`config.mk`:
```
export PLATFORM = ihp-sg13g2
export DESIGN_NAME = joybus_resp_rx_flat
export DESIGN_NICKNAME = d
export VERILOG_FILES = /design/src/rtl/joybus_pkg.sv /design/src/rtl/joybus_resp_rx_if.sv /design/src/rtl/joybus_line_sync.sv /design/src/rtl/joybus_resp_rx.sv /design/src/flat_wrapper.sv
export SDC_FILE = /design/constraint.sdc
export NUM_CORES = 1
export LEC_CHECK = 0
export BUFFER_PORTS_ARGS = -buffer_cell sg13g2_buf_4
export CAP_MARGIN = 20
export CORE_AREA = 22 22 127 130
export DETAILED_ROUTE_END_ITERATION = 16
export DIE_AREA = 0 0 149 152
export PLACE_DENSITY_LB_ADDON = 0.15
export REMOVE_ABC_BUFFERS = 1
export SYNTH_ARGS = -nofsm -noshare
export SYNTH_HDL_FRONTEND = slang
export SYNTH_SLANG_ARGS = --single-unit
```
`constraint.sdc`:
```
create_clock -name clk -period 3.1 [get_ports clk]
set_input_delay 0.31 -clock clk [delete_from_list [all_inputs] [get_ports clk]]
set_output_delay 0.31 -clock clk [all_outputs]
set_load 0.01 [all_outputs]
```
`src/rtl/joybus_pkg.sv`:
```
// joybus_pkg: shared Joybus definitions.
//   - rx_state_e : receive FSM state encoding
//   - BIT_CYC, QUARTER_CYC, SAMPLE_CYC : bit-cell timing at 25 MHz (also used by the transmitter)
//   - NBITS_DEFAULT : default response length (poll response)
package joybus_pkg;

    localparam int unsigned BIT_CYC       = 100;
    localparam int unsigned QUARTER_CYC   = 25;
    localparam int unsigned SAMPLE_CYC    = 50;
    localparam int unsigned NBITS_DEFAULT = 32;

    typedef enum logic [2:0] {
        RX_IDLE,
        RX_WAIT_FALL,
        RX_SAMPLE,
        RX_WAIT_HIGH,
        RX_STOP_FALL,
        RX_STOP_RISE,
        RX_DONE
    } rx_state_e;

endpackage

```
`src/rtl/joybus_resp_rx_if.sv`:
```
// joybus_resp_rx_if: host-side signals of the Joybus response receiver.
//   JB_RX          raw line level (async)
//   rx_start       one-cycle arm pulse (from the transmitter's tx_done)
//   jb_cntlr_data  last successfully received frame
//   rx_done        one-cycle frame-complete pulse
//   rx_err         one-cycle frame-aborted pulse
//   rx_busy        receiver armed
// Modports: slave = receiver, master = host/driver side.
interface joybus_resp_rx_if import joybus_pkg::*; #(
    parameter int unsigned NBITS = NBITS_DEFAULT
);
    logic             JB_RX;
    logic             rx_start;
    logic [NBITS-1:0] jb_cntlr_data;
    logic             rx_done;
    logic             rx_err;
    logic             rx_busy;

    modport slave (
        input  JB_RX, rx_start,
        output jb_cntlr_data, rx_done, rx_err, rx_busy
    );

    modport master (
        output JB_RX, rx_start,
        input  jb_cntlr_data, rx_done, rx_err, rx_busy
    );
endinterface

```
`src/rtl/joybus_line_sync.sv`:
```
// joybus_line_sync: 2-flop synchronizer for the Joybus line plus a registered
// previous value for edge detection.
//   clk, rst_n : clock, async active-low reset
//   line_i     : raw asynchronous line
//   line_o     : synchronized level
//   fall_o     : synchronized 1->0 transition
//   rise_o     : synchronized 0->1 transition
// All flops reset to 1 (idle-high line).
module joybus_line_sync (
    input  logic clk,
    input  logic rst_n,
    input  logic line_i,
    output logic line_o,
    output logic fall_o,
    output logic rise_o
);
    logic sync1_q;
    logic sync2_q;
    logic prev_q;

    always_ff @(posedge clk or negedge rst_n) begin
        if (!rst_n) begin
            sync1_q <= 1'b1;
            sync2_q <= 1'b1;
            prev_q  <= 1'b1;
        end else begin
            sync1_q <= line_i;
            sync2_q <= sync1_q;
            prev_q  <= sync2_q;
        end
    end

    assign line_o = sync2_q;
    assign fall_o = prev_q & ~sync2_q;
    assign rise_o = ~prev_q & sync2_q;
endmodule

```
`src/rtl/joybus_resp_rx.sv`:
```
// joybus_resp_rx: Joybus host receive stage. Armed by rx_start, decodes an
// NBITS MSB-first response frame plus stop bit into jb_cntlr_data.
//   clk, rst_n : 25 MHz clock, async active-low reset
//   bus        : joybus_resp_rx_if.slave (JB_RX, rx_start, jb_cntlr_data,
//                rx_done, rx_err, rx_busy)
// Optional feature: define JOYBUS_RX_TIMEOUT_EN to build the TIMEOUT_CYC
// watchdog; otherwise rx_err is tied to 0 and the receiver waits forever.
module joybus_resp_rx #(
    parameter int unsigned NBITS       = joybus_pkg::NBITS_DEFAULT,
    parameter int unsigned SAMPLE_CYC  = joybus_pkg::SAMPLE_CYC,
    parameter int unsigned TIMEOUT_CYC = 2500
) (
    input  logic             clk,
    input  logic             rst_n,
    joybus_resp_rx_if.slave  bus
);
    import joybus_pkg::*;

    localparam int unsigned CW = $clog2(SAMPLE_CYC + 1);
    localparam int unsigned BW = $clog2(NBITS + 1);
    localparam logic [CW-1:0] SAMPLE_LAST = CW'(SAMPLE_CYC - 1);
    localparam logic [BW-1:0] BITS_ALL    = BW'(NBITS);

    logic line, fall, rise;

    joybus_line_sync u_sync (
        .clk    (clk),
        .rst_n  (rst_n),
        .line_i (bus.JB_RX),
        .line_o (line),
        .fall_o (fall),
        .rise_o (rise)
    );

    rx_state_e        state_q, state_d;
    logic [NBITS-1:0] shift_q, shift_d;
    logic [NBITS-1:0] data_q,  data_d;
    logic [BW-1:0]    bits_q,  bits_d;
    logic [CW-1:0]    cnt_q,   cnt_d;
    logic             done_q,  done_d;

`ifdef JOYBUS_RX_TIMEOUT_EN
    localparam int unsigned WW = $clog2(TIMEOUT_CYC + 1);
    localparam logic [WW-1:0] WD_LAST = WW'(TIMEOUT_CYC - 1);
    logic [WW-1:0] wd_q, wd_d;
    logic          err_q, err_d;
`endif

    always_comb begin
        state_d = state_q;
        shift_d = shift_q;
        data_d  = data_q;
        bits_d  = bits_q;
        cnt_d   = cnt_q;
        done_d  = 1'b0;
        unique case (state_q)
            RX_IDLE: if (bus.rx_start) begin
                shift_d = '0;
                bits_d  = '0;
                state_d = RX_WAIT_FALL;
            end
            RX_WAIT_FALL: if (fall) begin
                cnt_d   = '0;
                state_d = RX_SAMPLE;
            end
            RX_SAMPLE: begin
                if (cnt_q == SAMPLE_LAST) begin
                    shift_d = {shift_q[NBITS-2:0], line};
                    bits_d  = bits_q + 1'b1;
                    state_d = RX_WAIT_HIGH;
                end else begin
                    cnt_d = cnt_q + 1'b1;
                end
            end
            RX_WAIT_HIGH: if (line) begin
                state_d = (bits_q == BITS_ALL) ? RX_STOP_FALL : RX_WAIT_FALL;
            end
            RX_STOP_FALL: if (fall) state_d = RX_STOP_RISE;
            // Data and rx_done are registered on the way into DONE so both are
            // visible during the single DONE cycle.
            RX_STOP_RISE: if (rise) begin
                data_d  = shift_q;
                done_d  = 1'b1;
                state_d = RX_DONE;
            end
            RX_DONE: state_d = RX_IDLE;
            default: state_d = RX_IDLE;
        endcase

`ifdef JOYBUS_RX_TIMEOUT_EN
        // Watchdog runs only while waiting on the line; any edge restarts it.
        wd_d  = '0;
        err_d = 1'b0;
        if ((state_q inside {RX_WAIT_FALL, RX_WAIT_HIGH, RX_STOP_FALL, RX_STOP_RISE})
            && !fall && !rise) begin
            if (wd_q == WD_LAST) begin
                err_d   = 1'b1;
                state_d = RX_IDLE;
            end else begin
                wd_d = wd_q + 1'b1;
            end
        end
`endif
    end

    always_ff @(posedge clk or negedge rst_n) begin
        if (!rst_n) begin
            state_q <= RX_IDLE;
            shift_q <= '0;
            data_q  <= '0;
            bits_q  <= '0;
            cnt_q   <= '0;
            done_q  <= 1'b0;
        end else begin
            state_q <= state_d;
            shift_q <= shift_d;
            data_q  <= data_d;
            bits_q  <= bits_d;
            cnt_q   <= cnt_d;
            done_q  <= done_d;
        end
    end

`ifdef JOYBUS_RX_TIMEOUT_EN
    always_ff @(posedge clk or negedge rst_n) begin
        if (!rst_n) begin
            wd_q  <= '0;
            err_q <= 1'b0;
        end else begin
            wd_q  <= wd_d;
            err_q <= err_d;
        end
    end
    assign bus.rx_err = err_q;
`else
    assign bus.rx_err = 1'b0;
`endif

    assign bus.jb_cntlr_data = data_q;
    assign bus.rx_done       = done_q;
    assign bus.rx_busy       = (state_q != RX_IDLE) && (state_q != RX_DONE);
endmodule

```
`src/flat_wrapper.sv`:
```
// flat-port wrapper written by rule: the top's interface ports become plain ports
module joybus_resp_rx_flat import joybus_pkg::*;
#(
    parameter int unsigned NBITS       = joybus_pkg::NBITS_DEFAULT,
    parameter int unsigned SAMPLE_CYC  = joybus_pkg::SAMPLE_CYC,
    parameter int unsigned TIMEOUT_CYC = 2500
)
  (clk, rst_n, bus_JB_RX, bus_rx_start, bus_jb_cntlr_data, bus_rx_done, bus_rx_err, bus_rx_busy);
  joybus_resp_rx_if #(.NBITS(NBITS)) bus_i ();
  input  logic clk;
  input  logic rst_n;
  input wire logic [$bits(bus_i.JB_RX)-1:0] bus_JB_RX;
  input wire logic [$bits(bus_i.rx_start)-1:0] bus_rx_start;
  output wire logic [$bits(bus_i.jb_cntlr_data)-1:0] bus_jb_cntlr_data;
  output wire logic [$bits(bus_i.rx_done)-1:0] bus_rx_done;
  output wire logic [$bits(bus_i.rx_err)-1:0] bus_rx_err;
  output wire logic [$bits(bus_i.rx_busy)-1:0] bus_rx_busy;
  assign bus_i.JB_RX = bus_JB_RX;
  assign bus_i.rx_start = bus_rx_start;
  assign bus_jb_cntlr_data = bus_i.jb_cntlr_data;
  assign bus_rx_done = bus_i.rx_done;
  assign bus_rx_err = bus_i.rx_err;
  assign bus_rx_busy = bus_i.rx_busy;
  joybus_resp_rx #(.NBITS(NBITS), .SAMPLE_CYC(SAMPLE_CYC), .TIMEOUT_CYC(TIMEOUT_CYC)) u_core (.clk(clk), .rst_n(rst_n), .bus(bus_i));
endmodule
```
# Yosys cells after proc, flatten, opt, wreduce, memory -nomap -nowiden
# Cells that the tools add are included.
op_classes:
  addsub: 2
  n_eq_ne: 15
  mux: 19
  bitwise: 4
  n_reduce_logical: 9
ops:
  columns: ["cell", "n"]
  rows:
  - ["32-bit two-way mux", 2]
  - ["32-bit one-hot mux with 2 select lines", 1]
  - ["6-bit two-way mux", 4]
  - ["6-bit one-hot mux with 2 select lines", 2]
  - ["3-bit two-way mux", 7]
  - ["3-bit one-hot mux with 6 select lines", 1]
  - ["6-bit by 1-bit adder with 6-bit output (second input constant)", 2]
  - ["6-bit == test (second input constant)", 2]
  - ["2-bit by 1-bit != test with 1-bit output (second input constant)", 4]
  - ["3-bit by 2-bit == test with 1-bit output (second input constant)", 2]
  - ["3-bit == test (second input constant)", 2]
  - ["2-bit != test (second input constant)", 3]
  - ["3-bit AND reduction", 2]
  - ["6-bit AND reduction", 1]
  - ["2-bit nonzero test", 2]
  - ["3-bit by 1-bit == test with 1-bit output (second input constant)", 1]
  - ["3-bit logical NOT", 1]
  - ["3-bit != test (second input constant)", 1]
  - ["3-bit nonzero test", 1]
  - ["1-bit bitwise AND", 2]
  - ["1-bit two-way mux", 2]
  - ["1-bit NOT", 2]
  - ["2-bit AND reduction", 1]
  - ["1-bit logical AND", 1]
totals:
  reg_bits: 83
  in_bits: 4
  out_inout_bits: 35
  word_cells: 58

# Logic depth before layout (Yosys ltp)
logic_depth:
  ltp_word: 4
  mapped_depth: 7

# Modules after synthesis
# From an unflattened synthesis, not the netlist that was laid out.
unflattened:
  hier_cells: 319
  hier_area_um2: 6459.3
by_module_without_submodules:
  columns: ["module", "instances", "cells_per_inst", "area_per_inst_um2", "seq_area_each_um2"]
  rows:
  - ["joybus_resp_rx", 1, 312, 6276.0, 3919.1]
  - ["joybus_line_sync", 1, 7, 183.3, 147.0]

# Least setup slack after synthesis
# OpenSTA, ideal clock, no wires.
synth_timing:
  kind: "register to register"
  startpoint: "register u_core.state_q[0]"
  endpoint: "register u_core.data_q[10], in the netlist u_core.bus.jb_cntlr_data[10]"
  setup_ps: 122
  arrival_ps: 878
  setup_slack_ps: 2100
  stages_incl_launch_ff: 7
  path_cell_list: "dfrbpq_1 > inv_1 > nor2_1 > and3_1 > buf_2 > buf_4 > mux2_1"
synth_via:
  elab_chain_cells: 2
synth_rtl:
  columns: ["item", "line_no", "source"]
  rows:
  - ["from (decl)", "joybus_resp_rx.sv:35", "rx_state_e state_q, state_d;"]
  - ["from (signal assigned)", "joybus_resp_rx.sv:115", "state_q <= state_d;"]
  - ["3-bit == test", "joybus_resp_rx.sv:56", "unique case (state_q)"]
  - ["2-bit AND reduction (no line)", null, null]
  - ["to (signal assigned)", "joybus_resp_rx.sv:117", "data_q <= data_d;"]
  - ["to (decl)", "joybus_resp_rx.sv:37", "logic [NBITS-1:0] data_q, data_d;"]
# Every way passes these cells.
# A chain may end at the register's enable or synchronous reset.

# Worst setup path in the final report
layout_timing:
  startpoint: "register u_core.state_q[1]"
  endpoint: "register u_core.shift_q[13]"
layout_via:
  elab_chain_cells: 3
layout_rtl:
  columns: ["item", "line_no", "source"]
  rows:
  - ["3-bit by 2-bit == test with 1-bit output / 3-bit logical NOT (equally long branches)", "joybus_resp_rx.sv:56", null]
  - ["2-bit by 1-bit != test with 1-bit output (no line) (tied with other cells)", null, null]
  - ["3-bit AND reduction (no line)", null, null]
  - ["to (signal assigned)", "joybus_resp_rx.sv:116", "shift_q <= shift_d;"]
  - ["to (decl)", "joybus_resp_rx.sv:36", "logic [NBITS-1:0] shift_q, shift_d;"]
# Several ways; a longest one is shown, not always the timed one.

==> results.md <==
* Outcome: finished, violations left
* Failing checks: fanout limit
* Crit path capture type: flop
* Hold_buf cts at 0
* Instance count on the critical path at 7
* Reg2reg end: u_core.shift_q[13]$_DFFE_PN0P_
* HPWL Detailed at between 6 and 7 mm
* Period utilisation layout at roughly 52%
* Max cap viols at 0
* Most frequent cell on the critical path: buf_1
* Min-Delay Path Class: input port to flop
* N_diodes at 0
* Clk sinks at 83
* Final Setup Violations at 0
* Post-route cell area at 0.00742 mm^2
* CP max stage cell: nand2b_1
* Worst-path clk slew at approximately 0.040 ns
* #FFs+latches synth at 83
* Vias in the first global route at between 2,000 and 2,500
* First-pass GRT wire length at 15.3 mm
* Setup TNS at 0 ns
* Die width at ~150 um
* CTS Buf Count at 17
* DRC viols at 0
* Largest net degree at the start of global routing at 17
* Post-route ant nets at 0
* Worst slew pin tran at 0.487 ns
* Area after DPL at between 0.006 and 0.007 mm^2
* Setup crit end: u_core.shift_q[13]$_DFFE_PN0P_
* Max_slew headroom at 80.6%
* PortBufs at 37
* Worst reg-to-reg path cell count at 7
* Vias at 2,318
* WP data required at ~3.3 ns
* CTS tree: built
* Vias/cell at around 5.8
* Number of distinct library cells after synthesis at 28
* Final nets at 390
* Final core occ at 67.0%
* FF/Latch Area at ~0.004 mm^2
* DIE AREA at approximately 0.023 mm^2
* Gpl congestion at roughly 0.48
* Seq/Total Area, Yosys at between 60% and 70%
* Gate count after technology mapping at 319
* GRT Total Usage at about 6%
* Share of cells above drive strength 1 at approximately 14%
* Worst Hold Launch: bus_JB_RX
* Tmin final at about 1.6 ns
* Kind of cell adding the most delay to the critical path: buffers and inverters
* Ports at 39
* Worst IR Drop VDD at about 5.4 mV
* Place WS at ~1.5 ns
* YS warnings at 1
* RR Startpoint: u_core.state_q[1]$_DFFE_PN0P_
* Crit-path cells: buf_1 -> inv_1 -> nor2_2 -> nand2b_1 -> buf_1 -> buf_1 -> o21ai_1
* Synth top area cells: dfrbpq_1, mux2_1, o21ai_1
* Grt total ovfl at 0
* Type of the worst setup path: flop to flop
* # H-tree levels at 4
* Root Driver: buf_4
* Leakage power at 274 nW
* Pins over their fanout limit at 1
* DR WL/cell at about 23 um
* Footprint of the multi-input gates at approximately 0.0020 mm^2
* RSZ-0062 raised after global routing: false
* Postcts setup bufs at 0
* Mapped cell area at 0.00640 mm^2
* P per Cell Area at between 300 and 400 mW/mm^2
* Final hold vios at 0
* Final Max Slew Viols at 0
* Initial core utilization at roughly 58%
* Hold-critical path depth at 2
* Worst-skew pair later-pin latency at between 0.3 and 0.4 ns
* Crit-path max cell delay at roughly 0.27 ns
* Total Wirelength at around 9.1 mm
* R2r setup slk at 1.48 ns
* Worst setup margin at approximately 1.5 ns
* Resized cells post-CTS at 0
* Share of the synthesized area in the top cell type at a little under two thirds
* Synth area leader: dfrbpq_1
* Core area at between 0.01 and 0.015 mm^2
* Area growth syn-to-layout at 15.9%
* DR pass1 iterations at 4
* Fill cell count at 530
* Initial antenna violation count at 0
* Setup Skew at just under 0.005 ns
* Max Fclk at between 600 and 700 MHz
* Chip Height at ~150 um
* Worst EP arrival at around 1.8 ns
* CP bufs+invs at 4
* Critical path peak fanout at 8
* Crit start category: flop
* Syn Area/Cell at between 20 and 25 um^2
* 1st-iter DRT viols at between 150 and 200
* Std cell rows at 28
* Crit. Startpoint: u_core.state_q[1]$_DFFE_PN0P_
* Tap Count at 0
* Clk buf depth at 2
-- state kept, by name, indices dropped and copies added (netlist names) --
register / flops
u_core.bits_q: 6
u_core.bus.jb_cntlr_data: 32
u_core.bus.rx_done: 1
u_core.cnt_q: 6
u_core.shift_q: 32
u_core.state_q: 3
u_core.u_sync.line_o: 1
u_core.u_sync.prev_q: 1
u_core.u_sync.sync1_q: 1
-- how the worst min path moves through the flow --
stage,slack (ns),endpoint
after floorplan,0.18,u_core.u_sync.line_o$_DFF_PN1_
after global placement,0.19,u_core.u_sync.line_o$_DFF_PN1_
after detailed placement,0.19,u_core.u_sync.line_o$_DFF_PN1_
after CTS,0.09,u_core.u_sync.sync1_q$_DFF_PN1_
after global routing,0.07,u_core.u_sync.sync1_q$_DFF_PN1_
final,0.09,u_core.u_sync.sync1_q$_DFF_PN1_
-- synthesized netlist by cell type --
library cell	n
xnor2_1	1
dfrbpq_1	83
and3_1	2
nand2_1	42
nor2_2	1
or3_1	2
nand3b_1	3
nand3_1	5
inv_1	36
a21o_1	7
nor2b_1	2
mux2_1	33
and2_1	6
xor2_1	2
nand2b_1	7
buf_2	8
nand4_1	4
a21oi_1	3
nor4_1	4
nor3_1	2
a22oi_1	1
buf_4	7
or2_2	1
tielo	1
buf_1	1
or2_1	1
o21ai_1	43
nor2_1	11
-- power breakdown --
group          internal [mW]  switching [mW]
registers               1.50          0.0267
clock network          0.401           0.272
logic                 0.0671           0.122
total                   1.97           0.421
-- cell usage in the layout, fill, tap and decap left out, types with 3 or more instances in the layout --
cell	n
nor2_1	11
a21oi_1	3
buf_4	38
buf_8	16
a21o_1	7
inv_1	49
buf_1	26
nor4_1	4
nand3_1	5
dfrbpq_1	83
and2_1	6
mux2_1	33
nand4_1	4
nand2_1	42
nand3b_1	3
o21ai_1	43
nand2b_1	7
-- kinds of logic (layout without fill, tap and decap cells) --
kind of cell              count (synthesis)  count (layout)  share of synthesized area (%)
AOI/OAI and AO/OA                        54              54                           8.08
xor gates and xnor gates                  3               3                          0.680
buffers and inverters                    52             130                           5.90
DFF                                      83              83                           63.5
muxes                                    33              33                           9.35
other                                     1               1                          0.113
and+or+nand+nor                          93              93                           12.4
-- layer usage --
layer | vias up | routed length, um | track usage (%)
Metal3 | 25 | 4220 | 9.67
Metal2 | 1028 | 4820 | 14.8
Metal4 | 0 | 108 | 0
Metal5 | - | 0 | 0
Metal1 | 1265 | - | -
-- per-stage QoR --
| stage | hold slack, ns | cells | total power, mW |
|---|---|---|---|
| detailed placement | 0.190 | 367 | 1.73 |
| CTS | 0.0889 | 397 | 2.40 |
| global route | 0.0697 | 397 | 2.47 |
| finish | 0.0949 | 397 | 2.39 |
| floorplan | 0.184 | 303 | 1.65 |
| global placement | 0.186 | 367 | 1.72 |
-- layout make-up --
type / count / area share, %
clock buffers: 17 / 5.28
multi-input cells: 183 / 26.3
repair buffers: 64 / 9.91
flip-flops and latches: 83 / 54.8
tie cells: 1 / 0.0978
inverters: 36 / 2.64
clock inverters: 13 / 0.954
Note: power is estimated with default switching activity, not from simulation.
